`config.mk`:
```
export PLATFORM = ihp-sg13g2
export DESIGN_NAME = mux_scan_sequencer
export DESIGN_NICKNAME = d
export VERILOG_FILES = /design/src/rtl/mux_scan_sequencer.sv
export SDC_FILE = /design/constraint.sdc
export NUM_CORES = 1
export LEC_CHECK = 0
export BUFFER_PORTS_ARGS = -buffer_cell sg13g2_buf_2
export CORE_MARGIN = 20
export CORE_UTILIZATION = 40
export DETAILED_ROUTE_END_ITERATION = 16
export SLEW_MARGIN = 0
export SYNTH_ARGS = -nofsm -noshare
export SYNTH_HDL_FRONTEND = slang
export SYNTH_SLANG_ARGS = --single-unit
```
`constraint.sdc`:
```
create_clock -name clk -period 1 [get_ports clk]
set_input_delay 0.05 -clock clk [delete_from_list [all_inputs] [get_ports clk]]
set_output_delay 0.05 -clock clk [all_outputs]
set_load 0.02 [all_outputs]
```
`src/rtl/mux_scan_sequencer.sv`:
```
// Scans a 4:1 mux channel by channel, samples its output into a 4-bit frame and hands the frame
// downstream over valid/ready. Optional build macro MUX_SCAN_PARITY_EN adds the frame_par_o port.
module mux_scan_sequencer #(
  parameter int unsigned SETTLE = 2
) (
  input  logic       clk,
  input  logic       rst_n,
  input  logic       start_i,
  input  logic       cont_i,
  output logic       s1_o,
  output logic       s0_o,
  input  logic       op_in_i,
  output logic [3:0] frame_o,
  output logic       frame_valid_o,
  input  logic       frame_ready_i,
`ifdef MUX_SCAN_PARITY_EN
  output logic       frame_par_o,
`endif
  output logic       busy_o
);

  typedef enum logic [1:0] {StIdle, StSettle, StSample, StOut} state_e;

  localparam logic [3:0] CntLast = 4'(SETTLE - 1);

  state_e     state_q;
  logic [1:0] ch_q;
  logic [3:0] cnt_q;
  logic [2:0] shadow_q;
  logic [1:0] sel_q;
  logic [3:0] frame_q;
  logic       frame_valid_q;
  logic       busy_q;
  logic       frame_par_q;

  // Full frame as it will look after the final sampling edge.
  logic [3:0] frame_full;
  assign frame_full = {op_in_i, shadow_q};

  always_ff @(posedge clk or negedge rst_n) begin
    if (!rst_n) begin
      state_q       <= StIdle;
      ch_q          <= 2'd0;
      cnt_q         <= 4'd0;
      shadow_q      <= 3'd0;
      sel_q         <= 2'd0;
      frame_q       <= 4'd0;
      frame_valid_q <= 1'b0;
      busy_q        <= 1'b0;
      frame_par_q   <= 1'b0;
    end else begin
      unique case (state_q)
        StIdle: begin
          if (start_i) begin
            state_q <= StSettle;
            ch_q    <= 2'd0;
            cnt_q   <= 4'd0;
            sel_q   <= 2'd0;
            busy_q  <= 1'b1;
          end
        end
        StSettle: begin
          if (cnt_q == CntLast) begin
            state_q <= StSample;
          end else begin
            cnt_q <= cnt_q + 4'd1;
          end
        end
        StSample: begin
          if (ch_q != 2'd3) begin
            shadow_q[ch_q] <= op_in_i;
            ch_q           <= ch_q + 2'd1;
            sel_q          <= ch_q + 2'd1;
            cnt_q          <= 4'd0;
            state_q        <= StSettle;
          end else begin
            frame_q       <= frame_full;
            frame_par_q   <= ^frame_full;
            frame_valid_q <= 1'b1;
            sel_q         <= 2'd0;
            state_q       <= StOut;
          end
        end
        StOut: begin
          // cont_i is only looked at on the transfer edge; a stalled sink freezes the scan here.
          if (frame_ready_i) begin
            frame_valid_q <= 1'b0;
            if (cont_i) begin
              ch_q    <= 2'd0;
              cnt_q   <= 4'd0;
              sel_q   <= 2'd0;
              state_q <= StSettle;
            end else begin
              busy_q  <= 1'b0;
              state_q <= StIdle;
            end
          end
        end
        default: state_q <= StIdle;
      endcase
    end
  end

  assign s1_o          = sel_q[1];
  assign s0_o          = sel_q[0];
  assign frame_o       = frame_q;
  assign frame_valid_o = frame_valid_q;
  assign busy_o        = busy_q;

`ifdef MUX_SCAN_PARITY_EN
  assign frame_par_o = frame_par_q;
`else
  logic unused_par;
  assign unused_par = frame_par_q;
`endif

endmodule
```
* Yosys cells after proc, flatten, opt, wreduce, memory -nomap -nowiden
Index checks and enable logic that the tools add are counted.
** Storage, ports and cells
- Bits in registers :: 19
- Input port bits :: 6
- Output and inout bits :: 8
- Word-level logic and storage cells :: 68
** Operators by class
- Add/subtract/negate cells :: 2
- Order comparisons :: 2
- Equality and inequality tests :: 13
- Muxes and demuxes :: 29
- Bitwise gates (word level) :: 1
- Reductions and logical operators :: 13
** Operators with widths (number)
- two-way mux 4 bit :: 5
- two-way mux 2 bit :: 9
- inequality test 2 bit (second input constant) :: 9
- case mux 4 bit (4 select lines) :: 1
- case mux 2 bit (3 select lines) :: 2
- AND reduction 5 bit :: 2
- case mux 2 bit (4 select lines) :: 1
- AND reduction 4 bit :: 2
- two-way mux 1 bit :: 7
- AND reduction 3 bit :: 2
- adder 4 x 1 -> 4 bit (second input constant) :: 1
- equality test 2 bit (second input constant) :: 2
- equality test 4 x 1 -> 1 bit (second input constant) :: 1
- case mux 1 bit (2 select lines) :: 2
- AND reduction 2 bit :: 2
- nonzero test 2 bit :: 2
- bitwise mux 3 bit :: 1
- less-than comparator 2 x 3 -> 1 bit (second input constant) :: 1
- nonzero test 3 bit :: 1
- adder 2 x 1 -> 2 bit (second input constant) :: 1
- demux 1 bit (select 2 bit) :: 1
- equality test 2 x 1 -> 1 bit (second input constant) :: 1
- greater-or-equal comparator 2 x 1 -> 1 bit (second input constant) :: 1
- logical NOT 2 bit :: 1
- 2 further kinds :: 2

* Logic depth before layout (Yosys ltp)
Gate-level depths: netlist of the first run.
- Depth in word-level cells :: 5
- Mapped depth :: 5
- Gate-level depth less buffers :: 4

* Least setup slack after synthesis of the first run
OpenSTA, ideal clock, no wires.
- Path kind :: reg-to-reg
- Start point :: register state_q[0]
- End point :: register cnt_q[3]
- Setup time :: 0.131 ns
- Arrival time :: 0.670 ns
- Required time :: 0.869 ns
- Path slack :: 0.199 ns
- Stages on the path, launching flop included :: 6
- Path buffers :: 1
- Period minus slack after synthesis :: 0.801 ns
- Path through :: dfrbpq_1 -> buf_16 -> nor2b_1 -> nand3_1 -> nor2b_1 -> o21ai_1
** Between the ends
- Cells in the longest elaborated chain, start to end :: 3
- Elaborated cells on any way between the ends :: 11
- Those cells by class :: eq/ne (8); mux (1); reduce/logical (2)
** RTL lines
- start, declared :: line 26 : state_e state_q;
- start signal, assigned :: line 42 : state_q <= StIdle;
- start signal, assigned :: line 55 : state_q <= StSettle;
- start signal, assigned :: line 64 : state_q <= StSample;
- equality test 2 x 1 -> 1 bit (tied with other cells) :: line 52 : unique case (state_q)
- inequality test 2 bit (no line)
- AND reduction 5 bit (no line)
- end signal, assigned :: line 66 : cnt_q <= cnt_q + 4'd1;
- end, declared :: line 28 : logic [3:0] cnt_q;
Several ways; a longest one is shown, not always the timed one.
A chain may end at the register's enable or synchronous reset.

* Worst setup path after layout of the first run
- Start point :: register state_q[1]
- End point :: register frame_q[2] (netlist: frame_o[2])
** Between the ends
- Cells in the longest elaborated chain, start to end :: 2
** RTL lines
- equality test 2 bit :: line 52
- AND reduction 2 bit (no line)
- end signal, assigned :: line 77 : frame_q <= frame_full;
- end, declared :: line 31 : logic [3:0] frame_q;
No other way between the ends.

==> results of run 1 <==
-- worst paths after layout --
check,start,end,slack (ps),depth (start not counted)
worst max-delay path,state_q[1],frame_o[2],90,3
worst min-delay path,rst_n,state_q[0],60,1
worst max register to register,state_q[1],frame_o[2],90,3
worst min register to register,frame_valid_o,frame_valid_o,320,2
max in group asynchronous,rst_n,frame_o[1],630,2
min in group clk,op_in_i,shadow_q[2],80,2
-- worst max-delay path, cell delays in order (launching register included) --
cell and delay [ps]:
sg13g2_dfrbpq_1 250, sg13g2_nor2b_2 200, sg13g2_nand2_2 170, sg13g2_mux2_1 170
-- synthesized netlist by cell type (all sizes together) --
cell	number	area [um^2]
dfrbpq	19	931
inv	8	43.5
nand2	8	65.3
o21ai	8	72.6
mux2	7	127
a21oi	5	45.4
a21o	4	50.8
nand3	4	36.3
nor2	4	29.0
nor2b	4	39.9
a22oi	3	32.5
and2	3	27.2
nand2b	3	27.2
nor3	3	27.2
a221oi	2	29.0
buf	2	59.9
nor4	1	10.9
or2	1	9.07
xnor2	1	14.5
-- through the flow --
stage               util (%)  power, mW
global route            47.3       2.64
CTS                     47.1       2.49
global placement        45.8       2.22
floorplan                  -       2.09
detailed placement      45.8       2.23
finish                  47.3       2.49
-- layout make-up --
| cell class | count | area (um^2) |
|---|---|---|
| multi-input cells | 61 | 644 |
| clock buffers | 5 | 45.4 |
| inverters | 8 | 43.5 |
| clock inverters | 1 | 5.44 |
| repair buffers | 20 | 171 |
| flip-flops and latches | 19 | 931 |
| fillers | 239 | 2050 |
-- cell usage in the layout (no fill, tap or decap), drive strengths merged --
master / instances
buf: 25
dfrbpq: 19
inv: 9
o21ai: 8
nand2: 8
mux2: 7
a21oi: 5
a21o: 4
nand3: 4
nor2: 4
nor2b: 4
nand2b: 3
a22oi: 3
and2: 3
nor3: 3
a221oi: 2
nor4: 1
xnor2: 1
or2: 1
-- kinds of logic (layout without fill, tap and decap cells) --
| kind of cell | after synthesis | in the layout |
|---|---|---|
| and+or+nand+nor | 31 | 31 |
| DFF | 19 | 19 |
| AOI/OAI and AO/OA | 22 | 22 |
| xor gates and xnor gates | 1 | 1 |
| buffers and inverters | 10 | 34 |
| muxes | 7 | 7 |
-- power by group --
group          total (mW)  internal (mW)  switching [mW]
Clock               0.262          0.102           0.159
Sequential           1.56           1.42           0.145
Combinational       0.660          0.305           0.356
Total                2.49           1.83           0.660
-- metal layers --
layer / vias up / track usage [%]
Metal1: 373 / -
Metal2: 330 / 10.2
Metal3: 8 / 5.90
Metal4: 0 / 0
Metal5: - / 0
-- sequential cells by signal, indices dropped and copies added, names as in the netlist --
name	count
state_q	2
frame_valid_o	1
busy_o	1
shadow_q	3
ch_q	2
frame_o	4
sel_q	2
cnt_q	4
==> impl_results.html, run 1 <==
<table>
<tr><th>Metric</th><th>Value</th></tr>
<tr><th colspan="2">Outcome</th></tr>
<tr><td>Outcome</td><td>finished clean</td></tr>
<tr><th colspan="2">Timing</th></tr>
<tr><td>Share of the clock period used by the worst path</td><td>91.0%</td></tr>
<tr><td>Worst Clk Skew</td><td>4.83 ps</td></tr>
<tr><td>Pins over their slew limit</td><td>0</td></tr>
<tr><td>Max Freq</td><td>1100 MHz</td></tr>
<tr><td>Slew of the pin with the lowest slew margin</td><td>242 ps</td></tr>
<tr><td>Number of hold violations in the final report</td><td>0</td></tr>
<tr><td>Total negative slack</td><td>0 ps</td></tr>
<tr><td>Number of max-fanout violations in the final report</td><td>0</td></tr>
<tr><td>Worst hold slack</td><td>55.1 ps</td></tr>
<tr><td>RSZ-0062 raised after global routing</td><td>no</td></tr>
<tr><td>Number of failing setup endpoints in the final timing report</td><td>0</td></tr>
<tr><td>Max-Slew Margin vs Limit</td><td>90.4%</td></tr>
<tr><td>Minimum setup slack in the final design</td><td>90.2 ps</td></tr>
<tr><td>Tmin final</td><td>910 ps</td></tr>
<tr><th colspan="2">Clocking</th></tr>
<tr><td>Clock network latency to the later pin of the worst-skew pair</td><td>190 ps</td></tr>
<tr><td>CTS Buf Count</td><td>5</td></tr>
<tr><td>Clock tree from TritonCTS</td><td>done</td></tr>
<tr><td>Post-CTS repair timing setup buffer count</td><td>0</td></tr>
<tr><td>Cts repair resizes</td><td>0</td></tr>
<tr><td>Clock Tree Root</td><td>sg13g2_buf_2</td></tr>
<tr><td>Maximum buffer depth of the clock tree</td><td>2</td></tr>
<tr><td>H-tree levels</td><td>2</td></tr>
<tr><td>Number of clock sinks seen by CTS</td><td>19</td></tr>
<tr><td>Count of hold buffers inserted by post-cts repair</td><td>0</td></tr>
<tr><td>Clock input transition at the sequential cells of the worst setup and hold paths</td><td>60 ps</td></tr>
<tr><th colspan="2">Die</th></tr>
<tr><td>Die outline height</td><td>105 um</td></tr>
<tr><td>Number of well taps</td><td>0</td></tr>
<tr><td>Die footprint</td><td>11,000 um^2</td></tr>
<tr><td>Core footprint</td><td>3890 um^2</td></tr>
<tr><td>Count of pins on the block boundary</td><td>14</td></tr>
<tr><td>Core Rows</td><td>16</td></tr>
<tr><td>Starting utilization of the core area</td><td>43.1%</td></tr>
<tr><td>Die extent in x</td><td>105 um</td></tr>
<tr><th colspan="2">Routing</th></tr>
<tr><td>Final routed wire length divided by cell count</td><td>23.3 um</td></tr>
<tr><td>Detailed Route Iter0 Violations</td><td>93</td></tr>
<tr><td>Metal3 wire length</td><td>1240 um</td></tr>
<tr><td>Total DRC errors in the routed layout</td><td>0</td></tr>
<tr><td>Sum of routed wire length over all layers</td><td>2660 um</td></tr>
<tr><td>Detailed-routing wirelength on Metal2</td><td>1380 um</td></tr>
<tr><td>Pre-Repair DR Iteration Count</td><td>4</td></tr>
<tr><td>Via total after detailed routing</td><td>711</td></tr>
<tr><td>Metal4 routed WL</td><td>37 um</td></tr>
<tr><td>Post-route antenna net violation count</td><td>0</td></tr>
<tr><td>Post-DR vias/cell</td><td>6.24</td></tr>
<tr><td>Highest metal layer with signal wires</td><td>Metal4</td></tr>
<tr><th colspan="2">Synthesis</th></tr>
<tr><td>Xor/xnor share of the synthesized area</td><td>0.865%</td></tr>
<tr><td>Post-synth cell types</td><td>22</td></tr>
<tr><td>Average cell area after synthesis</td><td>18.6 um^2</td></tr>
<tr><td>Number of standard cells after synthesis</td><td>90</td></tr>
<tr><td>Synth warnings</td><td>1</td></tr>
<tr><td>Post-synthesis instance area</td><td>1680 um^2</td></tr>
<tr><td>Sequential element share of the synthesized area</td><td>55.5%</td></tr>
<tr><td>Multiplexer fraction of the synthesized cell area</td><td>7.57%</td></tr>
<tr><td>Net Count, Synth</td><td>96</td></tr>
<tr><td>Number of synthesized register bits</td><td>19</td></tr>
<tr><td>Basic-gate share of the synthesized area counting and, or, nand and nor cells</td><td>16.2%</td></tr>
<tr><td>Fraction of the mapped netlist area in compound gates</td><td>13.7%</td></tr>
<tr><td>Main combinational cell family by area after synthesis</td><td>simple AND/OR/NAND/NOR gates</td></tr>
<tr><th colspan="2">GRT</th></tr>
<tr><td>Number of antenna violations at the first check in global routing</td><td>0</td></tr>
<tr><td>Global-route congestion overflow total</td><td>0</td></tr>
<tr><td>Maximum number of pins on one net before global-route repair</td><td>9</td></tr>
<tr><td>Total Routing Usage GR</td><td>3.88%</td></tr>
<tr><td>Wire length of the first global-routing pass</td><td>4510 um</td></tr>
<tr><td>Via count of the first global-routing pass</td><td>711</td></tr>
<tr><th colspan="2">Critical path</th></tr>
<tr><td>Arrival time at the worst endpoint</td><td>980 ps</td></tr>
<tr><td>Required @ worst endpoint</td><td>1070 ps</td></tr>
<tr><td>Setup crit end kind</td><td>flip-flop</td></tr>
<tr><td>Crit start category</td><td>flip-flop</td></tr>
<tr><td>Highest fanout seen on the critical path</td><td>7</td></tr>
<tr><td>Crit Path Category</td><td>flip-flop to flip-flop</td></tr>
<tr><th colspan="2">Placed design</th></tr>
<tr><td>Port Buffers</td><td>13</td></tr>
<tr><td>Post-placement cell count</td><td>107</td></tr>
<tr><td>Worst setup timing slack at the placement stage</td><td>54.5 ps</td></tr>
<tr><td>DP HPWL</td><td>2020 um</td></tr>
<tr><td>Gp weighted congestion</td><td>0.505</td></tr>
<tr><td>Placed Instance Area</td><td>1780 um^2</td></tr>
<tr><th colspan="2">Run</th></tr>
<tr><td># Max-Cap Violations</td><td>0</td></tr>
<tr><th colspan="2">Final layout</th></tr>
<tr><td>Fraction of final layout cells sized beyond drive strength 1</td><td>19.3%</td></tr>
<tr><td>Final Net Count</td><td>121</td></tr>
<tr><td>Inserted Diodes</td><td>0</td></tr>
<tr><td>Final Non-Filler Cells</td><td>114</td></tr>
<tr><td>Post-route design area</td><td>1840 um^2</td></tr>
<tr><td>Growth of design area from synthesis to finish</td><td>9.62%</td></tr>
<tr><th colspan="2">Worst hold path</th></tr>
<tr><td>Worst Hold Class</td><td>input port to asynchronous set/reset pin</td></tr>
<tr><th colspan="2">Pwr</th></tr>
<tr><td>Leak Pwr</td><td>136 nW</td></tr>
<tr><td>Worst IR drop on VDD</td><td>8.01 mV</td></tr>
<tr><td>Power per standard cell area</td><td>1350 nW/um^2</td></tr>
</table>
Note: power is estimated with default switching activity, not from simulation.
==> run 2, diff against run 1 <==
==> constraint.sdc (replaced) <==
create_clock -name clk -period 1.1 [get_ports clk]
set_input_delay 0.055 -clock clk [delete_from_list [all_inputs] [get_ports clk]]
set_output_delay 0.055 -clock clk [all_outputs]
set_load 0.02 [all_outputs]
==> run 2 against run 1 <==
Sequential power fell by 9%. Cell area fell by 0.49%. Sequential cell count did not move. Final cell count fell by 0.88%. Core utilization fell by 0.23 points. Wire length fell by 3.7%. Clock skew fell by 0.78 ps. Critical path type unchanged. Largest cell class unchanged.
==> impl_results.html, run 2 (synthesis results as in run 1) <==
<table>
<tr><th>Metric</th><th>Value</th></tr>
<tr><th colspan="2">Outcome</th></tr>
<tr><td>Outcome</td><td>finished clean</td></tr>
<tr><th colspan="2">GRT</th></tr>
<tr><td>Maximum number of pins on one net before global-route repair</td><td>9 (unchanged)</td></tr>
<tr><td>Wire length of the first global-routing pass</td><td>4200 um (-6.9%)</td></tr>
<tr><td>Via count of the first global-routing pass</td><td>710 (-0.14%)</td></tr>
<tr><td>Total Routing Usage GR</td><td>3.69% (-0.19 points)</td></tr>
<tr><td>Global-route congestion overflow total</td><td>0 (unchanged)</td></tr>
<tr><td>Number of antenna violations at the first check in global routing</td><td>0 (unchanged)</td></tr>
<tr><th colspan="2">Critical path</th></tr>
<tr><td>Depth of the worst register-to-register path</td><td>4 (+1)</td></tr>
<tr><td>Worst r2r dst</td><td>cnt_q[2]</td></tr>
<tr><td>Worst setup path start</td><td>state_q[0]</td></tr>
<tr><td>Critical path endpoint</td><td>cnt_q[2]</td></tr>
<tr><td>Crit Path Category</td><td>flip-flop to flip-flop</td></tr>
<tr><td>Crit start category</td><td>flip-flop</td></tr>
<tr><td>Required @ worst endpoint</td><td>1160 ps (+90 ps)</td></tr>
<tr><td>Slack of the worst reg-to-reg path</td><td>180 ps (+90 ps)</td></tr>
<tr><td>Arrival time at the worst endpoint</td><td>980 ps (about the same)</td></tr>
<tr><td>Setup crit end kind</td><td>flip-flop</td></tr>
<tr><td>Highest fanout seen on the critical path</td><td>8 (+1)</td></tr>
<tr><td>Startpoint of the most critical register-to-register path</td><td>state_q[0]</td></tr>
<tr><th colspan="2">Final layout</th></tr>
<tr><td>Inserted Diodes</td><td>0 (unchanged)</td></tr>
<tr><td>Final Non-Filler Cells</td><td>113 (-0.88%)</td></tr>
<tr><td>Flip-flop and latch area</td><td>931 um^2 (unchanged)</td></tr>
<tr><td>Leading cell type in the layout, fill and taps excluded</td><td>sg13g2_dfrbpq_1</td></tr>
<tr><td>Fill cell total of the finished layout</td><td>234 (-2.1%)</td></tr>
<tr><td>Multi-input gate area</td><td>644 um^2 (unchanged)</td></tr>
<tr><td>Most frequent cells in the layout</td><td>sg13g2_dfrbpq_1 (19), sg13g2_buf_2 (18), sg13g2_inv_1 (9)</td></tr>
<tr><td>Final Net Count</td><td>120 (-0.83%)</td></tr>
<tr><td>Growth of design area from synthesis to finish</td><td>9.08%</td></tr>
<tr><td>Post-layout utilization of the core</td><td>47.1% (-0.23 points)</td></tr>
<tr><td>Fraction of final layout cells sized beyond drive strength 1</td><td>18.6% (-0.71 points)</td></tr>
<tr><th colspan="2">Clocking</th></tr>
<tr><td>Maximum buffer depth of the clock tree</td><td>2 (unchanged)</td></tr>
<tr><td>Clock tree from TritonCTS</td><td>done</td></tr>
<tr><td>Count of hold buffers inserted by post-cts repair</td><td>0 (unchanged)</td></tr>
<tr><td>CTS Buf Count</td><td>5 (unchanged)</td></tr>
<tr><td>H-tree levels</td><td>2 (unchanged)</td></tr>
<tr><td>Post-CTS repair timing setup buffer count</td><td>0 (unchanged)</td></tr>
<tr><td>Clock Tree Root</td><td>sg13g2_buf_2</td></tr>
<tr><td>Number of clock sinks seen by CTS</td><td>19 (unchanged)</td></tr>
<tr><td>Clock network latency to the later pin of the worst-skew pair</td><td>190 ps (about the same)</td></tr>
<tr><td>Clock input transition at the sequential cells of the worst setup and hold paths</td><td>60 ps (about the same)</td></tr>
<tr><td>Cts repair resizes</td><td>0 (unchanged)</td></tr>
<tr><th colspan="2">Pwr</th></tr>
<tr><td>Leak Pwr</td><td>136 nW (-0.12%)</td></tr>
<tr><td>Part of the power in combinational logic</td><td>25.9% (-0.7 points)</td></tr>
<tr><td>Power per standard cell area</td><td>1220 nW/um^2 (-9.3%)</td></tr>
<tr><td>Clock network fraction of design power</td><td>10.7% (+0.2 points)</td></tr>
<tr><td>Power Internal</td><td>1.65 mW (-9.6%)</td></tr>
<tr><td>Switching portion of total power</td><td>26.4% (-0.15 points)</td></tr>
<tr><td>Switching component of the power</td><td>0.592 mW (-10%)</td></tr>
<tr><td>Worst IR drop on VDD</td><td>6.82 mV (-15%)</td></tr>
<tr><td>Power share of the sequential group</td><td>63.4% (+0.5 points)</td></tr>
<tr><th colspan="2">Routing</th></tr>
<tr><td>Total DRC errors in the routed layout</td><td>0 (unchanged)</td></tr>
<tr><td>Via total after detailed routing</td><td>692 (-2.7%)</td></tr>
<tr><td>Pre-Repair DR Iteration Count</td><td>4 (unchanged)</td></tr>
<tr><td>Sum of routed wire length over all layers</td><td>2560 um (-3.7%)</td></tr>
<tr><td>Post-route antenna net violation count</td><td>0 (unchanged)</td></tr>
<tr><td>Detailed Route Iter0 Violations</td><td>36 (-61%)</td></tr>
<tr><td>Final routed wire length divided by cell count</td><td>22.7 um (-2.8%)</td></tr>
<tr><td>Post-DR vias/cell</td><td>6.12 (-1.8%)</td></tr>
<tr><th colspan="2">Timing</th></tr>
<tr><td>Number of max-fanout violations in the final report</td><td>0 (unchanged)</td></tr>
<tr><td>Tmin final</td><td>920 ps (+10.0 ps)</td></tr>
<tr><td>Pins over their slew limit</td><td>0 (unchanged)</td></tr>
<tr><td>RSZ-0062 raised after global routing</td><td>no</td></tr>
<tr><td>Number of hold violations in the final report</td><td>0 (unchanged)</td></tr>
<tr><td>Total negative slack</td><td>0 ps (unchanged)</td></tr>
<tr><td>Slew of the pin with the lowest slew margin</td><td>327 ps (+85.4 ps)</td></tr>
<tr><td>Max Freq</td><td>1090 MHz (-1.1%)</td></tr>
<tr><td>Share of the clock period used by the worst path</td><td>83.6% (-7.4 points)</td></tr>
<tr><td>Number of failing setup endpoints in the final timing report</td><td>0 (unchanged)</td></tr>
<tr><td>Worst Clk Skew</td><td>4.06 ps (-0.777 ps)</td></tr>
<tr><td>Max-Slew Margin vs Limit</td><td>87.0% (-3.4 points)</td></tr>
<tr><th colspan="2">Die</th></tr>
<tr><td>Count of pins on the block boundary</td><td>14 (unchanged)</td></tr>
<tr><td>Die extent in x</td><td>105 um (unchanged)</td></tr>
<tr><td>Core Rows</td><td>16 (unchanged)</td></tr>
<tr><td>Number of well taps</td><td>0 (unchanged)</td></tr>
<tr><td>Die footprint</td><td>11,000 um^2 (unchanged)</td></tr>
<tr><td>Starting utilization of the core area</td><td>43.1% (unchanged)</td></tr>
<tr><td>Die outline height</td><td>105 um (unchanged)</td></tr>
<tr><td>Core footprint</td><td>3890 um^2 (unchanged)</td></tr>
<tr><th colspan="2">Run</th></tr>
<tr><td># Max-Cap Violations</td><td>0 (unchanged)</td></tr>
<tr><th colspan="2">Placed design</th></tr>
<tr><td>DP HPWL</td><td>1930 um (-4.2%)</td></tr>
<tr><td>Gp weighted congestion</td><td>0.497 (-1.7%)</td></tr>
<tr><td>Post-placement cell count</td><td>107 (unchanged)</td></tr>
<tr><td>Port Buffers</td><td>13 (unchanged)</td></tr>
<tr><th colspan="2">Worst hold path</th></tr>
<tr><td>Worst Hold Class</td><td>input port to flip-flop</td></tr>
</table>
==> run 2: cell types whose count changed in the layout (fill, tap and decap cells not counted) <==
cell	delta
sg13g2_buf_2	-1
==> run 2: layer usage <==
metal   wire [um]  track usage [%]
Metal2       1280             9.13
Metal3       1240             6.04
Metal4         41                0
Metal5          0                0
==> run 2: layout make-up <==
type / count / area share (%)
clock buffers: 5 / 2.48
repair buffers: 19 / 8.82
flip-flops and latches: 19 / 50.8
clock inverters: 1 / 0.297
multi-input cells: 61 / 35.2
inverters: 8 / 2.38
==> run 2: how the worst min path moves through the flow <==
stage	startpoint	endpoint	slack (ps)	depth (start not counted)
2_1_floorplan	rst_n	busy_o	150	0
3_3_place_gp	op_in_i	shadow_q[1]	280	2
3_5_place_dp	op_in_i	frame_o[3]	280	2
4_1_cts	op_in_i	frame_o[3]	60	2
5_1_grt	op_in_i	shadow_q[2]	50	2
6_report	op_in_i	frame_o[3]	70	2
==> run 2: worst max-delay path, cell delays in order (launching register included) <==
cell,delay [ps]
sg13g2_dfrbpq_1,260
sg13g2_buf_1,130
sg13g2_nor3_1,60
sg13g2_a221oi_1,220
sg13g2_a22oi_1,110
==> run 2: power by group through the flow <==
stage | sequential (mW) | combinational [mW] | clock, mW
2_1_floorplan | 1.46 | 0.441 | 0
3_3_place_gp | 1.43 | 0.587 | 0
3_5_place_dp | 1.44 | 0.587 | 0
4_1_cts | 1.43 | 0.590 | 0.247
5_1_grt | 1.45 | 0.656 | 0.274
6_report | 1.42 | 0.582 | 0.239
==> run 2: metrics by stage <==
| step | setup WS (ps) | area, um^2 | hold slack (ps) | total power, mW |
|---|---|---|---|---|
| CTS | 176 | 1830 | 64.7 | 2.26 |
| global route | 91.0 | 1830 | 48.8 | 2.38 |
| finish | 180 | 1830 | 72.4 | 2.24 |
| floorplan | 299 | 1680 | 152 | 1.90 |
| global placement | 221 | 1780 | 279 | 2.02 |
| detailed placement | 191 | 1780 | 278 | 2.03 |
==> run 3, diff against run 2 <==
==> constraint.sdc (replaced) <==
create_clock -name clk -period 0.8 [get_ports clk]
set_input_delay 0.04 -clock clk [delete_from_list [all_inputs] [get_ports clk]]
set_output_delay 0.04 -clock clk [all_outputs]
set_load 0.02 [all_outputs]
==> run 3 against run 2 <==
Worst hold slack got worse by 26 ps. Worst setup slack got worse by 180 ps. Wire length increased by 12%. Critical path depth decreased by 1. Critical path type unchanged.
==> impl_results.html, run 3 (synthesis results as in run 1) <==
<table>
<tr><th>Metric</th><th>Value</th></tr>
<tr><th colspan="2">Routing</th></tr>
<tr><td>Post-DR vias/cell</td><td>6.00 (-2.0%)</td></tr>
<tr><td>Final routed wire length divided by cell count</td><td>22.8 um (+0.50%)</td></tr>
<tr><td>Metal4 routed WL</td><td>25 um (-39%)</td></tr>
<tr><td>Total DRC errors in the routed layout</td><td>0 (unchanged)</td></tr>
<tr><td>Pre-Repair DR Iteration Count</td><td>4 (unchanged)</td></tr>
<tr><td>Detailed-routing wirelength on Metal2</td><td>1530 um (+20%)</td></tr>
<tr><td>Sum of routed wire length over all layers</td><td>2870 um (+12%)</td></tr>
<tr><td>Post-route antenna net violation count</td><td>0 (unchanged)</td></tr>
<tr><td>Metal3 wire length</td><td>1310 um (+5.7%)</td></tr>
<tr><td>Detailed Route Iter0 Violations</td><td>57 (+58%)</td></tr>
<tr><td>Via total after detailed routing</td><td>756 (+9.2%)</td></tr>
<tr><th colspan="2">Timing</th></tr>
<tr><td>Worst hold slack</td><td>46.4 ps (-26.0 ps)</td></tr>
<tr><td>Share of the clock period used by the worst path</td><td>99.7% (+16 points)</td></tr>
<tr><td>Number of failing setup endpoints in the final timing report</td><td>0 (unchanged)</td></tr>
<tr><td>Number of hold violations in the final report</td><td>0 (unchanged)</td></tr>
<tr><td>Max-Slew Margin vs Limit</td><td>93.8% (+6.8 points)</td></tr>
<tr><td>Slew of the pin with the lowest slew margin</td><td>156 ps (-172 ps)</td></tr>
<tr><td>Tmin final</td><td>797 ps (-123 ps)</td></tr>
<tr><td>Max Freq</td><td>1250 MHz (+15%)</td></tr>
<tr><td>RSZ-0062 raised after global routing</td><td>yes</td></tr>
<tr><td>Pins over their slew limit</td><td>0 (unchanged)</td></tr>
<tr><td>Number of max-fanout violations in the final report</td><td>0 (unchanged)</td></tr>
<tr><td>Worst Clk Skew</td><td>3.97 ps (-0.0831 ps)</td></tr>
<tr><th colspan="2">Clocking</th></tr>
<tr><td>H-tree levels</td><td>2 (unchanged)</td></tr>
<tr><td>Clock Tree Root</td><td>sg13g2_buf_2</td></tr>
<tr><td>Number of clock sinks seen by CTS</td><td>19 (unchanged)</td></tr>
<tr><td>Count of hold buffers inserted by post-cts repair</td><td>0 (unchanged)</td></tr>
<tr><td>Clock tree from TritonCTS</td><td>done</td></tr>
<tr><td>CTS Buf Count</td><td>5 (unchanged)</td></tr>
<tr><td>Clock input transition at the sequential cells of the worst setup and hold paths</td><td>60 ps (about the same)</td></tr>
<tr><td>Clock network latency to the later pin of the worst-skew pair</td><td>190 ps (about the same)</td></tr>
<tr><td>Maximum buffer depth of the clock tree</td><td>2 (unchanged)</td></tr>
<tr><th colspan="2">Placed design</th></tr>
<tr><td>DP HPWL</td><td>2220 um (+15%)</td></tr>
<tr><td>Placed Instance Area</td><td>1870 um^2 (+5.0%)</td></tr>
<tr><td>Port Buffers</td><td>13 (unchanged)</td></tr>
<tr><td>Gp weighted congestion</td><td>0.508 (+2.3%)</td></tr>
<tr><th colspan="2">Final layout</th></tr>
<tr><td>Inserted Diodes</td><td>0 (unchanged)</td></tr>
<tr><td>Post-route design area</td><td>1990 um^2 (+8.8%)</td></tr>
<tr><td>Leading cell type in the layout, fill and taps excluded</td><td>sg13g2_buf_2</td></tr>
<tr><td>Most frequent cells in the layout</td><td>sg13g2_buf_2 (23), sg13g2_dfrbpq_1 (17), sg13g2_buf_1 (13)</td></tr>
<tr><td>Fraction of final layout cells sized beyond drive strength 1</td><td>30.2% (+12 points)</td></tr>
<tr><td>Growth of design area from synthesis to finish</td><td>18.7%</td></tr>
<tr><td>Final Net Count</td><td>133 (+11%)</td></tr>
<tr><th colspan="2">Run</th></tr>
<tr><td># Max-Cap Violations</td><td>0 (unchanged)</td></tr>
<tr><th colspan="2">Die</th></tr>
<tr><td>Core footprint</td><td>3890 um^2 (unchanged)</td></tr>
<tr><td>Count of pins on the block boundary</td><td>14 (unchanged)</td></tr>
<tr><td>Die extent in x</td><td>105 um (unchanged)</td></tr>
<tr><td>Die outline height</td><td>105 um (unchanged)</td></tr>
<tr><td>Number of well taps</td><td>0 (unchanged)</td></tr>
<tr><td>Core Rows</td><td>16 (unchanged)</td></tr>
<tr><td>Starting utilization of the core area</td><td>43.1% (unchanged)</td></tr>
<tr><td>Die footprint</td><td>11,000 um^2 (unchanged)</td></tr>
<tr><th colspan="2">Critical path</th></tr>
<tr><td>Arrival time at the worst endpoint</td><td>870 ps (-110 ps)</td></tr>
<tr><td>Required @ worst endpoint</td><td>880 ps (-280 ps)</td></tr>
<tr><td>Crit Path Category</td><td>flip-flop to flip-flop</td></tr>
<tr><td>CP peak stage delay</td><td>210 ps (-50 ps)</td></tr>
<tr><td>Slack of the worst reg-to-reg path</td><td>3 ps (-180 ps)</td></tr>
<tr><td>Cell with the largest stage delay on the worst path</td><td>sg13g2_dfrbpq_2</td></tr>
<tr><td>Depth of the worst register-to-register path</td><td>3 (-1)</td></tr>
<tr><td>Setup crit end kind</td><td>flip-flop</td></tr>
<tr><td>Chain of cells forming the critical path</td><td>nor2b_2, nand2_2, mux2_1</td></tr>
<tr><td>Highest fanout seen on the critical path</td><td>6 (-2)</td></tr>
<tr><td>Crit start category</td><td>flip-flop</td></tr>
<tr><th colspan="2">GRT</th></tr>
<tr><td>Wire length of the first global-routing pass</td><td>4790 um (+14%)</td></tr>
<tr><td>Via count of the first global-routing pass</td><td>777 (+9.4%)</td></tr>
<tr><td>Global-route congestion overflow total</td><td>0 (unchanged)</td></tr>
<tr><td>Maximum number of pins on one net before global-route repair</td><td>9 (unchanged)</td></tr>
<tr><td>Number of antenna violations at the first check in global routing</td><td>0 (unchanged)</td></tr>
<tr><td>Total Routing Usage GR</td><td>4.11% (+0.42 points)</td></tr>
<tr><th colspan="2">Outcome</th></tr>
<tr><td>Outcome</td><td>finished clean</td></tr>
<tr><th colspan="2">Pwr</th></tr>
<tr><td>Power share of the sequential group</td><td>58.3% (-5.1 points)</td></tr>
<tr><td>Power Internal</td><td>2.39 mW (+45%)</td></tr>
<tr><td>Switching component of the power</td><td>0.901 mW (+52%)</td></tr>
<tr><td>Leak Pwr</td><td>129 nW (-5.0%)</td></tr>
<tr><td>Switching portion of total power</td><td>27.4% (+0.97 points)</td></tr>
<tr><td>Worst IR drop on VDD</td><td>11.4 mV (+68%)</td></tr>
<tr><td>Clock network fraction of design power</td><td>10.3% (-0.4 points)</td></tr>
<tr><td>Power per standard cell area</td><td>1650 nW/um^2 (+35%)</td></tr>
<tr><td>Part of the power in combinational logic</td><td>31.5% (+5.6 points)</td></tr>
<tr><th colspan="2">Worst hold path</th></tr>
<tr><td>Worst Hold Class</td><td>input port to asynchronous set/reset pin</td></tr>
</table>
-- run 3: cell type report --
class                      count  area [um^2]
clock buffer                   5         45.4
clock inverter                 1         5.44
fill                         228         1900
inverter                       8         43.5
multi-input combinational     61          691
sequential                    19          934
timing repair buffer          32          272
-- run 3: power by group through the flow --
stage | registers (mW) | logic, mW | clock network [mW]
3_5_place_dp | 1.94 | 0.950 | 0
2_1_floorplan | 2.01 | 0.616 | 0
3_3_place_gp | 1.92 | 0.940 | 0
5_1_grt | 1.95 | 1.15 | 0.389
6_report | 1.92 | 1.04 | 0.338
4_1_cts | 1.92 | 0.985 | 0.352
-- run 3: routing by layer --
layer	global-route usage, %	vias up	part of all wire (%)
Metal5	0	-	0
Metal4	0	0	0.87
Metal3	6.30	4	46
Metal2	10.8	354	53
Metal1	-	398	-
-- run 3: metrics by stage --
step	setup WS (ps)	TNS, ps	util, %	power [mW]	std cells
after floorplan	0.0466	0	-	2.63	90
after global placement	-40.2	-121	48.0	2.86	118
after detailed placement	-69.8	-435	48.0	2.89	118
after CTS	-7.41	-12.8	50.1	3.26	126
after global routing	-45.7	-341	51.2	3.49	126
final	2.78	0	51.2	3.29	126
-- run 3: what timing repair did --
item	4_1_cts	5_1_grt
setup buffers	2	0
setup endpoints to repair	14	16
pin swaps	2	0
resized for setup	4	9
-- run 3: critical path, delay by kind of cell (launching register included) --
kind	cells	cell delay, ps
flops	1	210
mux	1	160
simple gates	2	310
-- run 3: final timing paths --
check / to / from
setup / recovery: frame_o[2] / state_q[1]
hold / removal: ch_q[0] / rst_n
setup reg to reg: frame_o[2] / state_q[1]
hold reg to reg: frame_valid_o / frame_valid_o
max in group asynchronous: cnt_q[3] / rst_n
min in group clk: shadow_q[1] / op_in_i
